`src/rtl/tomasulo_pkg.sv`:
```
// Shared Tomasulo core definitions: operand widths, the "value present" tag
// and the station-tag base assigned to each functional unit.
package tomasulo_pkg;

    localparam int TAG_W  = 4;
    localparam int DATA_W = 32;
    localparam int OP_W   = 5;

    localparam logic [TAG_W-1:0] TAG_READY = '0;

    typedef enum logic [1:0] {
        FU_ALU = 2'd0,
        FU_MUL = 2'd1,
        FU_MEM = 2'd2
    } fu_e;

    // Each FU owns a contiguous block of 4 station tags; tag 0 stays reserved.
    function automatic int station_tag_base(input fu_e fu);
        case (fu)
            FU_ALU:  station_tag_base = 1;
            FU_MUL:  station_tag_base = 5;
            FU_MEM:  station_tag_base = 9;
            default: station_tag_base = 1;
        endcase
    endfunction

endpackage

```
`src/rtl/rs_age_select.sv`:
```
// Age matrix for a reservation station: older_reg[j][i]=1 means entry j is
// older than entry i. Produces a one-hot grant for the oldest ready entry.
module rs_age_select #(
    parameter int DEPTH = 4
) (
    input  logic             clk,
    input  logic             nRST,
    input  logic             flush,
    input  logic [DEPTH-1:0] alloc_sel,
    input  logic [DEPTH-1:0] busy,
    input  logic [DEPTH-1:0] ready,
    output logic [DEPTH-1:0] grant
);

    logic [DEPTH-1:0] older_reg [DEPTH];

    genvar gi;
    generate
        for (gi = 0; gi < DEPTH; gi++) begin : g_row
            // A new entry's row is cleared (older than nobody) and its column
            // takes the current busy vector (younger than every busy entry).
            always_ff @(posedge clk or negedge nRST) begin
                if (!nRST) begin
                    older_reg[gi] <= '0;
                end else if (flush) begin
                    older_reg[gi] <= '0;
                end else if (alloc_sel[gi]) begin
                    older_reg[gi] <= '0;
                end else if (|alloc_sel) begin
                    older_reg[gi] <= (older_reg[gi] & ~alloc_sel) |
                                     (alloc_sel & {DEPTH{busy[gi]}});
                end
            end
        end
    endgenerate

    always_comb begin
        grant = '0;
        for (int i = 0; i < DEPTH; i++) begin
            grant[i] = ready[i];
            for (int j = 0; j < DEPTH; j++) begin
                if (ready[j] && older_reg[j][i]) begin
                    grant[i] = 1'b0;
                end
            end
        end
    end

endmodule

```
`src/rtl/reservation_station_n.sv`:
```
// DEPTH-entry reservation station: allocates into the lowest free slot,
// captures operands from the CDB, and issues the oldest ready entry.
module reservation_station_n #(
    parameter int DEPTH    = 4,
    parameter int DATA_W   = 32,
    parameter int TAG_W    = 4,
    parameter int OP_W     = 5,
    parameter int TAG_BASE = 1,
    localparam int CNT_W   = $clog2(DEPTH + 1)
) (
    input  logic              clk,
    input  logic              nRST,
    input  logic              flush,
    input  logic              alloc_valid,
    output logic              alloc_ready,
    input  logic [OP_W-1:0]   alloc_op,
    input  logic [TAG_W-1:0]  alloc_tag1,
    input  logic [TAG_W-1:0]  alloc_tag2,
    input  logic [DATA_W-1:0] alloc_data1,
    input  logic [DATA_W-1:0] alloc_data2,
    output logic [TAG_W-1:0]  alloc_slot_tag,
    input  logic              bc_valid,
    input  logic [TAG_W-1:0]  bc_tag,
    input  logic [DATA_W-1:0] bc_data,
    output logic              issue_valid,
    input  logic              issue_ready,
    output logic [OP_W-1:0]   issue_op,
    output logic [DATA_W-1:0] issue_data1,
    output logic [DATA_W-1:0] issue_data2,
    output logic [TAG_W-1:0]  issue_tag,
    output logic [CNT_W-1:0]  count
);
    import tomasulo_pkg::TAG_READY;

    logic              busy_reg [DEPTH];
    logic [OP_W-1:0]   op_reg   [DEPTH];
    logic [TAG_W-1:0]  q1_reg   [DEPTH];
    logic [TAG_W-1:0]  q2_reg   [DEPTH];
    logic [DATA_W-1:0] v1_reg   [DEPTH];
    logic [DATA_W-1:0] v2_reg   [DEPTH];
    logic [CNT_W-1:0]  count_reg;

    logic [DEPTH-1:0] busy_vec;
    logic [DEPTH-1:0] ready_vec;
    logic [DEPTH-1:0] grant;
    logic [DEPTH-1:0] alloc_sel;
    logic             alloc_fire;
    logic             issue_fire;
    logic             bc_live;
    logic             found;

    assign alloc_ready = (count_reg != CNT_W'(DEPTH));
    assign alloc_fire  = alloc_valid & alloc_ready;
    assign issue_valid = |ready_vec;
    assign issue_fire  = issue_valid & issue_ready;
    assign bc_live     = bc_valid && (bc_tag != TAG_READY);
    assign count       = count_reg;

    always_comb begin
        alloc_sel      = '0;
        found          = 1'b0;
        alloc_slot_tag = TAG_W'(TAG_BASE);
        for (int i = 0; i < DEPTH; i++) begin
            if (!busy_reg[i] && !found) begin
                found          = 1'b1;
                alloc_sel[i]   = alloc_fire;
                alloc_slot_tag = TAG_W'(TAG_BASE + i);
            end
        end
    end

    genvar gi;
    generate
        for (gi = 0; gi < DEPTH; gi++) begin : g_entry
            assign busy_vec[gi]  = busy_reg[gi];
            assign ready_vec[gi] = busy_reg[gi] && (q1_reg[gi] == TAG_READY) &&
                                   (q2_reg[gi] == TAG_READY);

            always_ff @(posedge clk or negedge nRST) begin
                if (!nRST) begin
                    busy_reg[gi] <= 1'b0;
                    op_reg[gi]   <= '0;
                    q1_reg[gi]   <= '0;
                    q2_reg[gi]   <= '0;
                    v1_reg[gi]   <= '0;
                    v2_reg[gi]   <= '0;
                end else if (flush) begin
                    busy_reg[gi] <= 1'b0;
                end else if (alloc_sel[gi]) begin
                    busy_reg[gi] <= 1'b1;
                    op_reg[gi]   <= alloc_op;
                    // Operand may be broadcast in the very cycle it is dispatched.
                    if (bc_live && bc_tag == alloc_tag1) begin
                        q1_reg[gi] <= TAG_READY;
                        v1_reg[gi] <= bc_data;
                    end else begin
                        q1_reg[gi] <= alloc_tag1;
                        v1_reg[gi] <= alloc_data1;
                    end
                    if (bc_live && bc_tag == alloc_tag2) begin
                        q2_reg[gi] <= TAG_READY;
                        v2_reg[gi] <= bc_data;
                    end else begin
                        q2_reg[gi] <= alloc_tag2;
                        v2_reg[gi] <= alloc_data2;
                    end
                end else begin
                    if (issue_fire && grant[gi]) begin
                        busy_reg[gi] <= 1'b0;
                    end
                    if (busy_reg[gi] && bc_live && q1_reg[gi] == bc_tag) begin
                        q1_reg[gi] <= TAG_READY;
                        v1_reg[gi] <= bc_data;
                    end
                    if (busy_reg[gi] && bc_live && q2_reg[gi] == bc_tag) begin
                        q2_reg[gi] <= TAG_READY;
                        v2_reg[gi] <= bc_data;
                    end
                end
            end
        end
    endgenerate

    rs_age_select #(.DEPTH(DEPTH)) u_age (
        .clk       (clk),
        .nRST      (nRST),
        .flush     (flush),
        .alloc_sel (alloc_sel),
        .busy      (busy_vec),
        .ready     (ready_vec),
        .grant     (grant)
    );

    always_comb begin
        issue_op    = '0;
        issue_data1 = '0;
        issue_data2 = '0;
        issue_tag   = '0;
        for (int i = 0; i < DEPTH; i++) begin
            if (grant[i]) begin
                issue_op    = op_reg[i];
                issue_data1 = v1_reg[i];
                issue_data2 = v2_reg[i];
                issue_tag   = TAG_W'(TAG_BASE + i);
            end
        end
    end

    always_ff @(posedge clk or negedge nRST) begin
        if (!nRST) begin
            count_reg <= '0;
        end else if (flush) begin
            count_reg <= '0;
        end else if (alloc_fire && !issue_fire) begin
            count_reg <= count_reg + 1'b1;
        end else if (issue_fire && !alloc_fire) begin
            count_reg <= count_reg - 1'b1;
        end
    end

endmodule

```
`config.mk`:
```
export PLATFORM = asap7
export DESIGN_NAME = reservation_station_n
export DESIGN_NICKNAME = d
export VERILOG_FILES = /design/src/rtl/tomasulo_pkg.sv /design/src/rtl/rs_age_select.sv /design/src/rtl/reservation_station_n.sv
export SDC_FILE = /design/constraint.sdc
export NUM_CORES = 1
export LEC_CHECK = 0
export BUFFER_PORTS_ARGS = -buffer_cell BUFx4_ASAP7_75t_R
export CAP_MARGIN = 20
export CORE_MARGIN = 1
export CORE_UTILIZATION = 30
export CORNER = BC
export CTS_CLUSTER_DIAMETER = 30
export CTS_CLUSTER_SIZE = 30
export DETAILED_ROUTE_END_ITERATION = 8
export PLACE_DENSITY = 0.6
export SYNTH_ARGS = -nofsm -noshare
export SYNTH_HDL_FRONTEND = slang
export SYNTH_HIERARCHICAL = 1
export SYNTH_MINIMUM_KEEP_SIZE = 0
export SYNTH_SLANG_ARGS = --single-unit
```
`constraint.sdc`:
```
# times in ps, capacitances in fF
create_clock -name clk -period 480 [get_ports clk]
set_input_delay 24 -clock clk [delete_from_list [all_inputs] [get_ports clk]]
set_output_delay 24 -clock clk [all_outputs]
set_load 0.5 [all_outputs]
```
### After elaboration in Yosys (flattened, before gate mapping)

Index checks and enable logic that the tools add are counted.

* output and inout port bits: 82
* memory bits (read-only): 0
* RAM bits: 0
* memories: 0
* bits in latches: 0
* register bits: 331

* add/subtract/negate cells: 2
* eq/ne operators: 11
* bitwise logic cells: 16
* multiplexer cells: 105
* magnitude comparators: 0
* reduce and logical (&&, ||, !) cells: 95
* shifts and indexed selects: 0
* multiply operators: 0
* divide/modulo/power cells: 0

Operator list (count)
* $mux W32: 26
* $mux W4: 33
* $logic_and A1 B1 Y1: 48
* $eq A4 B4 Y1: 10
* $mux W1: 36
* $and A4 B4 Y4: 8
* $logic_not A4 Y1: 8
* $reduce_bool A3 Y1: 9
* $reduce_and A2 Y1: 12
* $mux W5: 4
* $or A4 B4 Y4: 4
* $reduce_bool A2 Y1: 8
* $mux W3: 4
* $reduce_or A4 Y1: 2
* $logic_not A1 Y1: 7
* $mux W2: 2
* $not A4 Y4: 1
* $reduce_bool A4 Y1: 1
* $add A3 B1 Y3 const B: 1
* $ne A3 B3 Y1 const B: 1
* $sub A3 B1 Y3 const B: 1
* $and A1 B1 Y1: 2
* $not A1 Y1: 1

### Longest topological paths before layout

Gate-level depths: netlist of the first run.

* word-level depth: 15
* mapped depth: 12
* mapped depth without buffers: 10

### Modules after synthesis

Netlist of the first run, hierarchy kept.

By module, submodules not included
* reservation_station_n: instances 1, cells each 2142, area each 292.475 µm², seq. area each 119.410 µm²
* rs_age_select: instances 1, cells each 76, area each 11.372 µm², seq. area each 6.065 µm²

### Least setup slack after synthesis of the first run

OpenSTA, ideal clock, no wires.

* path kind: register -> output
* from: reg busy_reg[3] (netlist name)
* to: out issue_data1[25]
* slack: 174.2 ps
* arrival time: 281.8 ps
* path buffers: 2
* data required time: 456.0 ps
* cell stages (with the launch flop): 12
* path through: DFFASRHQNx1 -> INVx2 -> AND5x1 -> OA211x2 -> OA211x2 -> INVx1 -> BUFx2 -> BUFx2 -> OR3x1 -> OA211x2 -> AOI211x1 -> AO21x1

* cells in the longest elaborated chain, start to end: 11
* elaborated cells between the ends (all ways): 26
* classes of those cells: 20 x mux; 6 x reduce/logical

RTL lines
* start: declaration: RTL line reservation_station_n.sv:35 `logic busy_reg [DEPTH];`
* start signal: indexed assignment: RTL line reservation_station_n.sv:81 `busy_reg[gi] <= 1'b0;`
* start signal: indexed assignment: RTL line reservation_station_n.sv:88 `busy_reg[gi] <= 1'b0;`
* start signal: indexed assignment: RTL line reservation_station_n.sv:90 `busy_reg[gi] <= 1'b1;`
* $logic_and A1 B1 Y1 * (2 in series): RTL line reservation_station_n.sv:76 `assign ready_vec[gi] = busy_reg[gi] && (q1_reg[gi] == TAG_READY) &&`
* named net ready_vec[0]: RTL line reservation_station_n.sv:44 `logic [DEPTH-1:0] ready_vec;`
* $logic_and A1 B1 Y1: RTL line rs_age_select.sv:42 `if (ready[j] && older_reg[j][i]) begin`
* $mux W1 * (4 in series): RTL line rs_age_select.sv:42
* named net grant[0]: RTL line reservation_station_n.sv:45 `logic [DEPTH-1:0] grant;`
* $mux W32 * (4 in series): RTL line reservation_station_n.sv:140 `if (grant[i]) begin`
* end: declaration: RTL line reservation_station_n.sv:28 `output logic [DATA_W-1:0] issue_data1,`

The timed path passes the listed nets; every way through them passes the cells marked *.

### Worst setup path after layout of the first run

* from: reg q2_reg[6] (netlist name)
* to: out issue_data1[0]

* elaborated cells between the ends (all ways): 20
* classes of those cells: 14 x mux; 6 x reduce/logical

RTL lines
* start: declaration: RTL line reservation_station_n.sv:38 `logic [TAG_W-1:0] q2_reg [DEPTH];`
* start signal: indexed assignment: RTL line reservation_station_n.sv:104 `q2_reg[gi] <= alloc_tag2;`
* $logic_not A4 Y1 *: RTL line reservation_station_n.sv:77 `(q2_reg[gi] == TAG_READY);`
* $logic_and A1 B1 Y1 *: RTL line reservation_station_n.sv:76
* named net ready_vec[2]: RTL line reservation_station_n.sv:44
* $mux W1 (2 in series): RTL line rs_age_select.sv:42
* $mux W1 * (2 in series): RTL line rs_age_select.sv:42
* named net grant[2]: RTL line reservation_station_n.sv:45
* $mux W32 * (2 in series): RTL line reservation_station_n.sv:140

Marks and branches as above.

==> results of run 1 <==
## per-stage QoR
stage,util,setup WS [ps],std cells
2_1_floorplan,-,174,2548
3_3_place_gp,0.333,109,2892
3_5_place_dp,0.333,105,2893
4_1_cts,0.350,26.5,3071
5_1_grt,0.350,9.36,3075
6_report,0.350,24.8,3075
## worst register-to-register path: stages, from the launching register on
cell and delay (ps):
DFFASRHQNx1 65, NAND2x2 17, OA21x2 35, NAND3x1 42
OAI21x1 72, BUFx6f 63, NOR2x1 18, AO21x2 13
## timing repair
item,4_1_cts,5_1_grt
hold buffers,161,4
setup endpoints to repair,0,0
gates resized for setup,0,0
hold endpoints to repair,380,4
setup buffers,0,0
## power by group
group          switching, mW  internal (mW)
Clock                  0.364          0.268
Sequential             0.253           1.40
Combinational          0.468          0.701
Total                   1.08           2.37
## cell usage in the layout (no fill, tap or decap), drive strengths merged, types with 7 or more instances in the layout
master     synthesis  final
AO21             544    544
BUF              184    417
DFFASRHQN        331    331
TIEHI              2    331
AND2             273    273
NOR2             215    215
INV              135    135
OA211             95     95
NAND2             90     90
OR3               79     79
AOI211            74     74
OA21              71     71
XNOR2             34     34
AO32              29     29
OR4               13     13
AND3              10     10
OAI21              8      8
XOR2               8      8
OR2                7      7
AND4               7      7
## layout make-up
type	instances	share of cell area
clock buffer	16	0.0127
timing repair buffer	401	0.104
multi-input combinational	1565	0.442
sequential	331	0.357
inverter	135	0.0170
tap	293	0.0243
clock inverter	1	0.00158
tie	333	0.0414
## worst min path at each step
stage	to	slack, ps	from
floorplan	busy_reg[0]	7	nRST
global placement	v2_reg[26]	28	nRST
detailed placement	v2_reg[26]	29	nRST
CTS	v2_reg[118]	0.008	alloc_data2[22]
global route	v2_reg[49]	0.06	alloc_data2[17]
finish	v2_reg[17]	2	alloc_data2[17]
## kinds of logic after synthesis
| logic type | count (synthesis) | share of synthesized area |
|---|---|---|
| buf+inv | 319 | 0.0751 |
| xor+xnor | 42 | 0.0222 |
| flops | 331 | 0.413 |
| simple gates | 699 | 0.207 |
| compound gates | 824 | 0.282 |
| other cells | 3 | 0.000432 |
## routing by layer
metal	GRT usage	wire length (um)	vias up
M1	-	-	8318
M7	0	0	-
M5	0.0149	238	0
M2	0.226	3550	13400
M6	0	0	0
M4	0.0159	798	139
M3	0.175	4110	1452
==> impl_metrics.prom, run 1 <==
# TYPE chip_impl_metric gauge
chip_impl_info{name="criticalPathCategory",value="reg2out"} 1
chip_impl_metric{name="critPathArrivalTime",unit="ps"} 431
chip_impl_metric{name="critical-path-max-stage-delay",unit="ps"} 50
chip_impl_metric{name="clkSlewWorstSetupHoldPaths",unit="ps"} 21
chip_impl_metric{name="grt_pass1_vias",unit=""} 20131
chip_impl_metric{name="total_power",unit="mW"} 3.45
chip_impl_metric{name="final_max_slew_viol_count",unit=""} 0
chip_impl_info{name="netlist.top_cell.by_area",value="DFFASRHQNx1"} 1
chip_impl_metric{name="syn-cell-area",unit="um^2"} 304
chip_impl_metric{name="ys_seq_elements",unit=""} 331
chip_impl_metric{name="detailed_place_hpwl",unit="um"} 5580
chip_impl_metric{name="final.setup_skew",unit="ps"} 8.64
chip_impl_metric{name="area.growth.synth_to_final",unit="%"} 15.7
chip_impl_info{name="cts_root_buf",value="BUFx8"} 1
chip_impl_info{name="endpoint_kind",value="output port"} 1
chip_impl_info{name="path_cells",value="AND4x1 -> AND4x1 -> OA211x2 -> OA221x2 -> INVx1 -> BUFx3 -> OA211x2 -> AOI211x1 -> AO21x1 -> BUFx4"} 1
chip_impl_metric{name="placeableCoreArea",unit="um^2"} 1000
chip_impl_info{name="cp_slowest_cell",value="OA211x2"} 1
chip_impl_metric{name="floorplan.io_pins",unit=""} 201
chip_impl_metric{name="tritoncts.num_buffers",unit=""} 15
chip_impl_metric{name="finalSetupViolCount",unit=""} 0
chip_impl_metric{name="initialDrtViolationCount",unit=""} 541
chip_impl_metric{name="syn-instance-count",unit=""} 2218
chip_impl_metric{name="initial_utilization",unit=""} 0.303
chip_impl_metric{name="power_density",unit="nW/um^2"} 9820
chip_impl_metric{name="grt_first_pass_wirelength",unit="um"} 12600
chip_impl_metric{name="tightestPinTransition",unit="ps"} 270
chip_impl_metric{name="route.detailed.wl_per_inst",unit="um"} 2.83
chip_impl_metric{name="final.hold.worst_slack",unit="ps"} 2.32
chip_impl_metric{name="number_of_warning_messages_in_the_yosys_log",unit=""} 33
chip_impl_metric{name="grt_resource_usage_total",unit=""} 0.0884
chip_impl_metric{name="seqCellArea",unit="um^2"} 125
chip_impl_info{name="reg2reg_from",value="count[1]"} 1
chip_impl_metric{name="syn_area_per_cell",unit="um^2"} 0.137
chip_impl_metric{name="hold_viol_final",unit=""} 0
chip_impl_metric{name="r2r_cells",unit=""} 7
chip_impl_metric{name="clockBufferDepth",unit=""} 3
chip_impl_info{name="start_kind",value="flop"} 1
chip_impl_metric{name="synth_sequential_area_ratio",unit=""} 0.413
chip_impl_info{name="grt_setup_unrepaired",value="no"} 1
chip_impl_info{name="critical_path.reg2reg.endpoint",value="v1_reg[14]"} 1
chip_impl_metric{name="multiInputGateArea",unit="um^2"} 155
chip_impl_info{name="netlist_top_cells_count",value="AO21x1 (406), DFFASRHQNx1 (331), AND2x2 (260)"} 1
chip_impl_metric{name="holdPathStages",unit=""} 4
chip_impl_info{name="critical_path.top_delay_family",value="compound AO/OA/AOI/OAI gates"} 1
chip_impl_info{name="yosys.cell_count.top_type",value="AO21x1"} 1
chip_impl_info{name="ys_top_cells_by_area",value="DFFASRHQNx1 (41%), AO21x1 (12%), AND2x2 (7.5%), NOR2x1 (6.2%), AO21x2 (4.6%)"} 1
chip_impl_metric{name="drcViolationCount",unit=""} 0
chip_impl_metric{name="finalWorstPathRequiredPeriod",unit="ps"} 455
chip_impl_metric{name="yosys.cell_types.count",unit=""} 36
chip_impl_info{name="min_path_type",value="in2reg"} 1
chip_impl_metric{name="total_leakage_power",unit="nW"} 195
chip_impl_metric{name="fp-row-count",unit=""} 117
chip_impl_metric{name="design.die.area",unit="um^2"} 1140
chip_impl_metric{name="insertedDiodeCount",unit=""} 0
chip_impl_info{name="outcome",value="complete, no violations"} 1
chip_impl_metric{name="floorplan.die.width",unit="um"} 33.8
chip_impl_metric{name="maximum_number_of_pins_on_one_net_before_global_route_repair",unit=""} 84
chip_impl_metric{name="slew-limit-headroom",unit=""} 0.156
chip_impl_metric{name="synth_async_sr_flop_share",unit=""} 1.00
chip_impl_metric{name="clk_latency",unit="ps"} 69
chip_impl_metric{name="cts.sinks",unit=""} 331
chip_impl_metric{name="port-buffer-count",unit=""} 198
chip_impl_metric{name="globalplace.congestion",unit=""} 0.551
chip_impl_metric{name="detail-route-antenna-nets",unit=""} 0
chip_impl_metric{name="die-height",unit="um"} 33.8
chip_impl_metric{name="critical_path.n_buffers_inverters",unit=""} 3
chip_impl_metric{name="timing.critical_path.depth",unit=""} 10
chip_impl_metric{name="final.fill_count",unit=""} 4791
chip_impl_metric{name="overflow",unit=""} 0
chip_impl_metric{name="worst-path-max-fanout",unit=""} 33
chip_impl_metric{name="final.period_utilization",unit=""} 0.948
chip_impl_metric{name="finish.instance_area",unit="um^2"} 352
chip_impl_info{name="startpoint",value="q2_reg[6]"} 1
chip_impl_metric{name="detail_route.wirelength",unit="um"} 8700
chip_impl_info{name="tritoncts",value="done"} 1
chip_impl_metric{name="reg2reg_setup_slack",unit="ps"} 137
chip_impl_metric{name="total_number_of_h_tree_levels",unit=""} 1
chip_impl_metric{name="placed_area",unit="um^2"} 334
chip_impl_info{name="ys_dominant_reg_cell",value="DFFASRHQNx1"} 1
chip_impl_metric{name="power.ir.vdd_worst",unit="mV"} 3.38
chip_impl_metric{name="drive_above_1_share",unit=""} 0.382
chip_impl_metric{name="timing.critical_path.required",unit="ps"} 456
chip_impl_metric{name="max_cap_viol_count",unit=""} 0
chip_impl_metric{name="drt_pre_antenna_iters",unit=""} 4
chip_impl_metric{name="max_clock_freq",unit="MHz"} 2200
chip_impl_metric{name="vias",unit=""} 23309
chip_impl_info{name="crit_path_end",value="issue_data1[0]"} 1
chip_impl_metric{name="fin_setup_tns",unit="ps"} 0
chip_impl_metric{name="synth_top_area_share",unit=""} 0.413
chip_impl_metric{name="via_per_inst",unit=""} 7.58
chip_impl_metric{name="final_net_count",unit=""} 2901
(Power assumes the default switching activity.)
==> inputs of run 2 (changes only) <==
--- a/config.mk
+++ b/config.mk
@@ -5,7 +5,7 @@
 export SDC_FILE = /design/constraint.sdc
 export NUM_CORES = 1
 export LEC_CHECK = 0
-export BUFFER_PORTS_ARGS = -buffer_cell BUFx4_ASAP7_75t_R
+export BUFFER_PORTS_ARGS = -buffer_cell BUFx3_ASAP7_75t_R
 export CAP_MARGIN = 20
 export CORE_MARGIN = 1
 export CORE_UTILIZATION = 30
@@ -14,6 +14,7 @@
 export CTS_CLUSTER_SIZE = 30
 export DETAILED_ROUTE_END_ITERATION = 8
 export PLACE_DENSITY = 0.6
+export SLEW_MARGIN = 10
 export SYNTH_ARGS = -nofsm -noshare
 export SYNTH_HDL_FRONTEND = slang
 export SYNTH_HIERARCHICAL = 1
==> run 2 against run 1 <==
Effect of this change: fmax is 0.43% lower; worst hold slack better by 1.3 ps; first-iteration DRC count decreased by 16%; routed wire length grew 3.1%.
==> impl_metrics.prom, run 2 (synthesis gave the netlist of run 1 again) <==
# TYPE chip_impl_metric gauge
chip_impl_info{name="outcome",value="complete, no violations"} 1
chip_impl_metric{name="route.layer.m2.wl",unit="um"} 3690
chip_impl_info{name="cts_root_buf",value="BUFx8"} 1
chip_impl_metric{name="netSwitchingFraction",unit=""} 0.317
chip_impl_info{name="endpoint_kind",value="output port"} 1
chip_impl_info{name="path_cells",value="INVx2 -> AND5x1 -> INVx2 -> OA211x2 -> OA221x2 -> INVx1 -> BUFx6f -> OA211x2 -> AOI211x1 -> AO21x1 -> BUFx3"} 1
chip_impl_info{name="criticalPathCategory",value="reg2out"} 1
chip_impl_metric{name="total_number_of_h_tree_levels",unit=""} 1
chip_impl_metric{name="area.growth.synth_to_final",unit="%"} 16.6
chip_impl_metric{name="total_leakage_power",unit="nW"} 197
chip_impl_metric{name="tritoncts.num_buffers",unit=""} 15
chip_impl_metric{name="clk_latency",unit="ps"} 69
chip_impl_metric{name="drcViolationCount",unit=""} 0
chip_impl_info{name="cp_slowest_cell",value="DFFASRHQNx1"} 1
chip_impl_metric{name="detail-route-antenna-nets",unit=""} 0
chip_impl_metric{name="cts-hold-fix-buffers",unit=""} 243
chip_impl_metric{name="critical_path.n_buffers_inverters",unit=""} 5
chip_impl_metric{name="drive_above_1_share",unit=""} 0.400
chip_impl_metric{name="detailed_place_hpwl",unit="um"} 5680
chip_impl_metric{name="cts_repair_resize_count",unit=""} 0
chip_impl_metric{name="final_max_slew_viol_count",unit=""} 0
chip_impl_metric{name="finalSetupViolCount",unit=""} 0
chip_impl_metric{name="slew-limit-headroom",unit=""} 0.358
chip_impl_metric{name="max_clock_freq",unit="MHz"} 2190
chip_impl_metric{name="overflow",unit=""} 0
chip_impl_metric{name="holdPathStages",unit=""} 4
chip_impl_info{name="critical_path.reg2reg.endpoint",value="v2_reg[115]"} 1
chip_impl_metric{name="timing.critical_path.depth",unit=""} 11
chip_impl_info{name="tritoncts",value="done"} 1
chip_impl_metric{name="final.setup_skew",unit="ps"} 7.87
chip_impl_metric{name="power.combinational.fraction",unit=""} 0.339
chip_impl_metric{name="power.sequential.fraction",unit=""} 0.479
chip_impl_metric{name="final.period_utilization",unit=""} 0.952
chip_impl_metric{name="m4WireLength",unit="um"} 807
chip_impl_metric{name="clockBufferDepth",unit=""} 3
chip_impl_metric{name="fin_setup_tns",unit="ps"} 0
chip_impl_metric{name="route.detailed.wl_per_inst",unit="um"} 2.84
chip_impl_info{name="crit_path_end",value="issue_data1[4]"} 1
chip_impl_metric{name="grt_pass1_vias",unit=""} 20650
chip_impl_metric{name="placeableCoreArea",unit="um^2"} 1000
chip_impl_info{name="reg2reg_from",value="count[1]"} 1
chip_impl_metric{name="maximum_number_of_pins_on_one_net_before_global_route_repair",unit=""} 70
chip_impl_metric{name="total_power",unit="mW"} 3.47
chip_impl_metric{name="timing.critical_path.required",unit="ps"} 456
chip_impl_metric{name="cts.sinks",unit=""} 331
chip_impl_metric{name="critical-path-max-stage-delay",unit="ps"} 62
chip_impl_metric{name="power.ir.vdd_worst",unit="mV"} 3.60
chip_impl_metric{name="clkPwrFrac",unit=""} 0.182
chip_impl_metric{name="vias",unit=""} 23921
chip_impl_metric{name="die-height",unit="um"} 33.8
chip_impl_metric{name="final_net_count",unit=""} 2982
chip_impl_metric{name="cellInternalPower",unit="mW"} 2.37
chip_impl_metric{name="hold_viol_final",unit=""} 0
chip_impl_metric{name="initial_utilization",unit=""} 0.303
chip_impl_info{name="critical_path.top_delay_family",value="compound AO/OA/AOI/OAI gates"} 1
chip_impl_metric{name="detail_route.wirelength",unit="um"} 8970
chip_impl_metric{name="power_density",unit="nW/um^2"} 9790
chip_impl_metric{name="r2r_cells",unit=""} 7
chip_impl_metric{name="clkSlewWorstSetupHoldPaths",unit="ps"} 19
chip_impl_metric{name="max_cap_viol_count",unit=""} 0
chip_impl_info{name="layout.cells.most_common",value="AO21x1"} 1
chip_impl_metric{name="grt_resource_usage_total",unit=""} 0.0910
chip_impl_metric{name="floorplan.die.width",unit="um"} 33.8
chip_impl_metric{name="reg2reg_setup_slack",unit="ps"} 145
chip_impl_metric{name="tightestPinTransition",unit="ps"} 205
chip_impl_metric{name="m3_wirelength",unit="um"} 4290
chip_impl_metric{name="design.die.area",unit="um^2"} 1140
chip_impl_metric{name="critPathArrivalTime",unit="ps"} 433
chip_impl_metric{name="port-buffer-count",unit=""} 198
chip_impl_metric{name="fp-row-count",unit=""} 117
chip_impl_info{name="start_kind",value="flop"} 1
chip_impl_metric{name="floorplan.io_pins",unit=""} 201
chip_impl_metric{name="initialDrtViolationCount",unit=""} 456
chip_impl_metric{name="grt_first_pass_wirelength",unit="um"} 13000
chip_impl_info{name="grt_setup_unrepaired",value="no"} 1
chip_impl_metric{name="drt_pre_antenna_iters",unit=""} 4
chip_impl_metric{name="cts.repair_timing.setup_buffer_count",unit=""} 0
chip_impl_metric{name="insertedDiodeCount",unit=""} 0
chip_impl_metric{name="via_per_inst",unit=""} 7.58
chip_impl_metric{name="worst-path-max-fanout",unit=""} 39
chip_impl_info{name="min_path_type",value="in2reg"} 1
chip_impl_metric{name="globalplace.congestion",unit=""} 0.560
chip_impl_info{name="startpoint",value="busy_reg[3]"} 1
chip_impl_metric{name="total_switching_power",unit="mW"} 1.10
chip_impl_info{name="layout_common_cells",value="AO21x1 (406), DFFASRHQNx1 (331), TIEHIx1 (331), AND2x2 (260), BUFx2 (247)"} 1
chip_impl_metric{name="finalWorstPathRequiredPeriod",unit="ps"} 457
chip_impl_metric{name="finish.utilization",unit=""} 0.353
run 2: cell types whose count changed in the layout (fill, tap and decap cells not counted), sizes merged:
cell,delta
BUF,+81
run 2: worst min path at each step:
stage                     start                   to  slack [ps]
floorplan                  nRST          busy_reg[0]           7
global placement    alloc_op[0]            op_reg[5]          41
detailed placement  alloc_op[4]            op_reg[9]          42
CTS                  bc_data[2]           v1_reg[66]        0.04
global route        bc_data[29]           v1_reg[29]         0.3
finish                    flush  u_age/older_reg[12]           4
run 2: worst reg2reg max path: cells and delay by family, from the launching register on:
kind                   cells  stage delay, ps
AOI/OAI and AO/OA          3             113
buffers and inverters      1              52
DFF                        1              65
and+or+nand+nor            3              88
run 2: routing by layer:
layer / up-vias / track usage / share of wire
M2: 13853 / 0.234 / 0.41
M4: 134 / 0.0161 / 0.090
M6: 0 / 0 / 0
M3: 1454 / 0.182 / 0.48
M7: - / 0 / 0
M1: 8480 / - / -
M5: 0 / 0.0113 / 0.020
run 2: power by group through the flow:
stage | logic (mW) | registers (mW) | clock network [mW]
after floorplan | 0.944 | 1.64 | 0
after global placement | 1.10 | 1.69 | 0
after detailed placement | 1.11 | 1.68 | 0
after CTS | 1.17 | 1.66 | 0.640
after global routing | 1.23 | 1.68 | 0.666
final | 1.18 | 1.66 | 0.632
run 2: stage by stage:
stage                     setup WS [ps]  instance area (um^2)  instances  hold slack (ps)
after floorplan                     174                   318       2548             7.10
after global placement              108                   331       2893             41.4
after detailed placement            106                   331       2893             41.6
after CTS                          28.6                   354       3153           0.0427
after global routing               11.3                   354       3156            0.281
final                              22.8                   354       3156             3.58
run 2: final cells by class:
cell class,count,area [um^2]
Fill cell,4981,649
Multi-Input combinational cell,1565,155
Sequential cell,331,125
Timing Repair Buffer,482,39.4
Tie cell,333,14.6
Tap cell,293,8.54
Inverter,135,5.98
Clock buffer,16,4.45
Clock inverter,1,0.554
==> inputs of run 3 (changes only) <==
==> constraint.sdc (replaced) <==
# times in ps, capacitances in fF
create_clock -name clk -period 480 [get_ports clk]
set_input_delay 96 -clock clk [delete_from_list [all_inputs] [get_ports clk]]
set_output_delay 96 -clock clk [all_outputs]
set_load 0.5 [all_outputs]
==> run 3 against run 2 <==
Effect of this change: die area unchanged; non-clock buffer count shrank 208; cell area fell by 3.7%; critical path depth down 3; clock skew grew 3.0 ps; worst hold slack better by 29 ps; setup slack worse by 17 ps; global-route usage is 0.37 points lower.
==> impl_metrics.prom, run 3 (synthesis gave the netlist of run 1 again) <==
# TYPE chip_impl_metric gauge
chip_impl_metric{name="timing.critical_path.depth",unit=""} 8
chip_impl_metric{name="detailed_place_hpwl",unit="um"} 5720
chip_impl_metric{name="via_per_inst",unit=""} 7.73
chip_impl_metric{name="area.growth.synth_to_final",unit="%"} 12.3
chip_impl_metric{name="maximum_number_of_pins_on_one_net_before_global_route_repair",unit=""} 81
chip_impl_metric{name="overflow",unit=""} 0
chip_impl_metric{name="critical-path-max-stage-delay",unit="ps"} 53
chip_impl_metric{name="tritoncts.num_buffers",unit=""} 15
chip_impl_info{name="criticalPathCategory",value="reg2out"} 1
chip_impl_info{name="outcome",value="complete, no violations"} 1
chip_impl_metric{name="fp-row-count",unit=""} 117
chip_impl_metric{name="grt_first_pass_wirelength",unit="um"} 12400
chip_impl_metric{name="floorplan.die.width",unit="um"} 33.8
chip_impl_metric{name="insertedDiodeCount",unit=""} 0
chip_impl_metric{name="floorplan.io_pins",unit=""} 201
chip_impl_metric{name="groute.layer.m2.usage",unit=""} 0.221
chip_impl_metric{name="die-height",unit="um"} 33.8
chip_impl_info{name="layout.cells.most_common",value="AO21x1"} 1
chip_impl_info{name="startpoint",value="q2_reg[5]"} 1
chip_impl_metric{name="final.period_utilization",unit=""} 0.988
chip_impl_info{name="path_cells",value="AND4x1 -> AND4x2 -> OA211x2 -> OA221x2 -> BUFx4 -> AOI211x1 -> AO21x1 -> BUFx3"} 1
chip_impl_metric{name="critPathArrivalTime",unit="ps"} 378
chip_impl_metric{name="drt_pre_antenna_iters",unit=""} 4
chip_impl_metric{name="finish.cell_count_without_fillers",unit=""} 2949
chip_impl_metric{name="max_clock_freq",unit="MHz"} 2110
chip_impl_metric{name="final_max_slew_viol_count",unit=""} 0
chip_impl_metric{name="grt_pass1_vias",unit=""} 19734
chip_impl_info{name="min_path_type",value="in2async"} 1
chip_impl_info{name="cp_slowest_cell",value="DFFASRHQNx1"} 1
chip_impl_info{name="layout_common_cells",value="AO21x1 (406), DFFASRHQNx1 (331), TIEHIx1 (331), AND2x2 (260), BUFx3 (248)"} 1
chip_impl_metric{name="global_route.usage.m3",unit=""} 0.171
chip_impl_metric{name="drcViolationCount",unit=""} 0
chip_impl_metric{name="timing.critical_path.required",unit="ps"} 384
chip_impl_metric{name="port-buffer-count",unit=""} 198
chip_impl_metric{name="finalSetupViolCount",unit=""} 0
chip_impl_metric{name="initialDrtViolationCount",unit=""} 559
chip_impl_metric{name="post-place-cells",unit=""} 2910
chip_impl_metric{name="vias",unit=""} 22790
chip_impl_metric{name="max_cap_viol_count",unit=""} 0
chip_impl_metric{name="grt_resource_usage_total",unit=""} 0.0873
chip_impl_metric{name="slew-limit-headroom",unit=""} 0.380
chip_impl_info{name="endpoint_kind",value="output port"} 1
chip_impl_metric{name="clockBufferDepth",unit=""} 3
chip_impl_metric{name="power.ir.vdd_worst",unit="mV"} 3.62
chip_impl_info{name="busiest_layer",value="M2"} 1
chip_impl_metric{name="m3_wirelength",unit="um"} 4070
chip_impl_metric{name="finalWorstPathRequiredPeriod",unit="ps"} 474
chip_impl_metric{name="placeableCoreArea",unit="um^2"} 1000
chip_impl_metric{name="detail_route.wirelength",unit="um"} 8660
chip_impl_info{name="start_kind",value="flop"} 1
chip_impl_info{name="crit_path_end",value="issue_data2[25]"} 1
chip_impl_metric{name="final.hold.worst_slack",unit="ps"} 33.0
chip_impl_metric{name="route.layer.m2.wl",unit="um"} 3490
chip_impl_metric{name="route.detailed.wl_per_inst",unit="um"} 2.94
chip_impl_metric{name="cts.sinks",unit=""} 331
chip_impl_metric{name="r2r_cells",unit=""} 8
chip_impl_metric{name="total_power",unit="mW"} 3.41
chip_impl_info{name="critical_path.top_delay_family",value="compound AO/OA/AOI/OAI gates"} 1
chip_impl_metric{name="finish.instance_area",unit="um^2"} 341
chip_impl_metric{name="final_net_count",unit=""} 2775
chip_impl_info{name="reg2reg_from",value="busy_reg[2]"} 1
chip_impl_info{name="tritoncts",value="done"} 1
chip_impl_metric{name="drive_above_1_share",unit=""} 0.354
chip_impl_metric{name="grtUsagem4",unit=""} 0.0179
chip_impl_metric{name="m4WireLength",unit="um"} 812
chip_impl_metric{name="initial_utilization",unit=""} 0.303
chip_impl_metric{name="final.setup_skew",unit="ps"} 10.9
chip_impl_metric{name="placed_area",unit="um^2"} 333
chip_impl_metric{name="critical_path.n_buffers_inverters",unit=""} 2
chip_impl_info{name="cts_root_buf",value="BUFx8"} 1
chip_impl_metric{name="power_density",unit="nW/um^2"} 9980
chip_impl_metric{name="reg2reg_setup_slack",unit="ps"} 155
chip_impl_metric{name="globalplace.congestion",unit=""} 0.561
chip_impl_metric{name="tightestPinTransition",unit="ps"} 198
chip_impl_info{name="critical_path.reg2reg.endpoint",value="v1_reg[17]"} 1
chip_impl_metric{name="fin_setup_tns",unit="ps"} 0
chip_impl_metric{name="total_number_of_h_tree_levels",unit=""} 1
chip_impl_metric{name="hold_viol_final",unit=""} 0
chip_impl_metric{name="design.die.area",unit="um^2"} 1140
chip_impl_metric{name="clk_latency",unit="ps"} 72
chip_impl_metric{name="total_leakage_power",unit="nW"} 193
chip_impl_metric{name="cts-hold-fix-buffers",unit=""} 0
chip_impl_metric{name="clkSlewWorstSetupHoldPaths",unit="ps"} 28
chip_impl_metric{name="worst-path-max-fanout",unit=""} 35
chip_impl_metric{name="detail-route-antenna-nets",unit=""} 0
==> run 3: power by group <==
| part | switching, mW | leakage, nW | internal (mW) | total [mW] |
|---|---|---|---|---|
| logic | 0.459 | 149 | 0.668 | 1.13 |
| registers | 0.252 | 39.5 | 1.40 | 1.65 |
| clock network | 0.362 | 4.75 | 0.268 | 0.630 |
| total | 1.07 | 193 | 2.33 | 3.41 |
==> run 3: worst min-delay path by stage <==
stage | start | endpoint | slack [ps] | depth (start not counted)
global route | nRST | v2_reg[59] | 33 | 1
CTS | alloc_op[4] | op_reg[9] | 34 | 2
finish | nRST | v1_reg[94] | 33 | 1
detailed placement | u_age/older_reg[3] | u_age/older_reg[3] | 44 | 2
global placement | u_age/older_reg[9] | u_age/older_reg[9] | 45 | 2
floorplan | u_age/older_reg[12] | u_age/older_reg[12] | 42 | 2
==> run 3: what timing repair did <==
action | CTS | global route
pin swaps | 0 | 3
gates resized for setup | 14 | 16
setup endpoints to repair | 68 | 66
gates cloned | 0 | 2
setup buffers | 9 | 11
==> run 3: final cells by class <==
type | count | area (um^2)
fill | 4856 | 662
multi-input combinational | 1565 | 156
sequential | 331 | 125
timing repair buffer | 274 | 25.8
tie | 333 | 14.6
tap | 293 | 8.54
inverter | 135 | 6.09
clock buffer | 16 | 4.45
clock inverter | 1 | 0.554
timing repair inverter | 1 | 0.0875
==> run 3: worst reg2reg max path: stages, from the launching register on <==
cell         delay [ps]
DFFASRHQNx1          51
BUFx3                20
NOR2x1               12
AND3x1               30
NAND3x1              45
OAI21x1              67
BUFx3                51
NOR2x1               21
AO21x2               14
==> run 3: metal layers <==
metal	vias to the layer above	share of wire
M1	8066	-
M2	13141	0.40
M3	1434	0.47
M4	147	0.094
M5	2	0.032
M6	0	0
M7	-	0
==> run 3: per-stage QoR <==
stage	worst slack, ps	utilization
after floorplan	102	-
after global placement	52.4	0.332
after detailed placement	51.0	0.332
after CTS	2.27	0.338
after global routing	-0.753	0.340
final	5.96	0.340
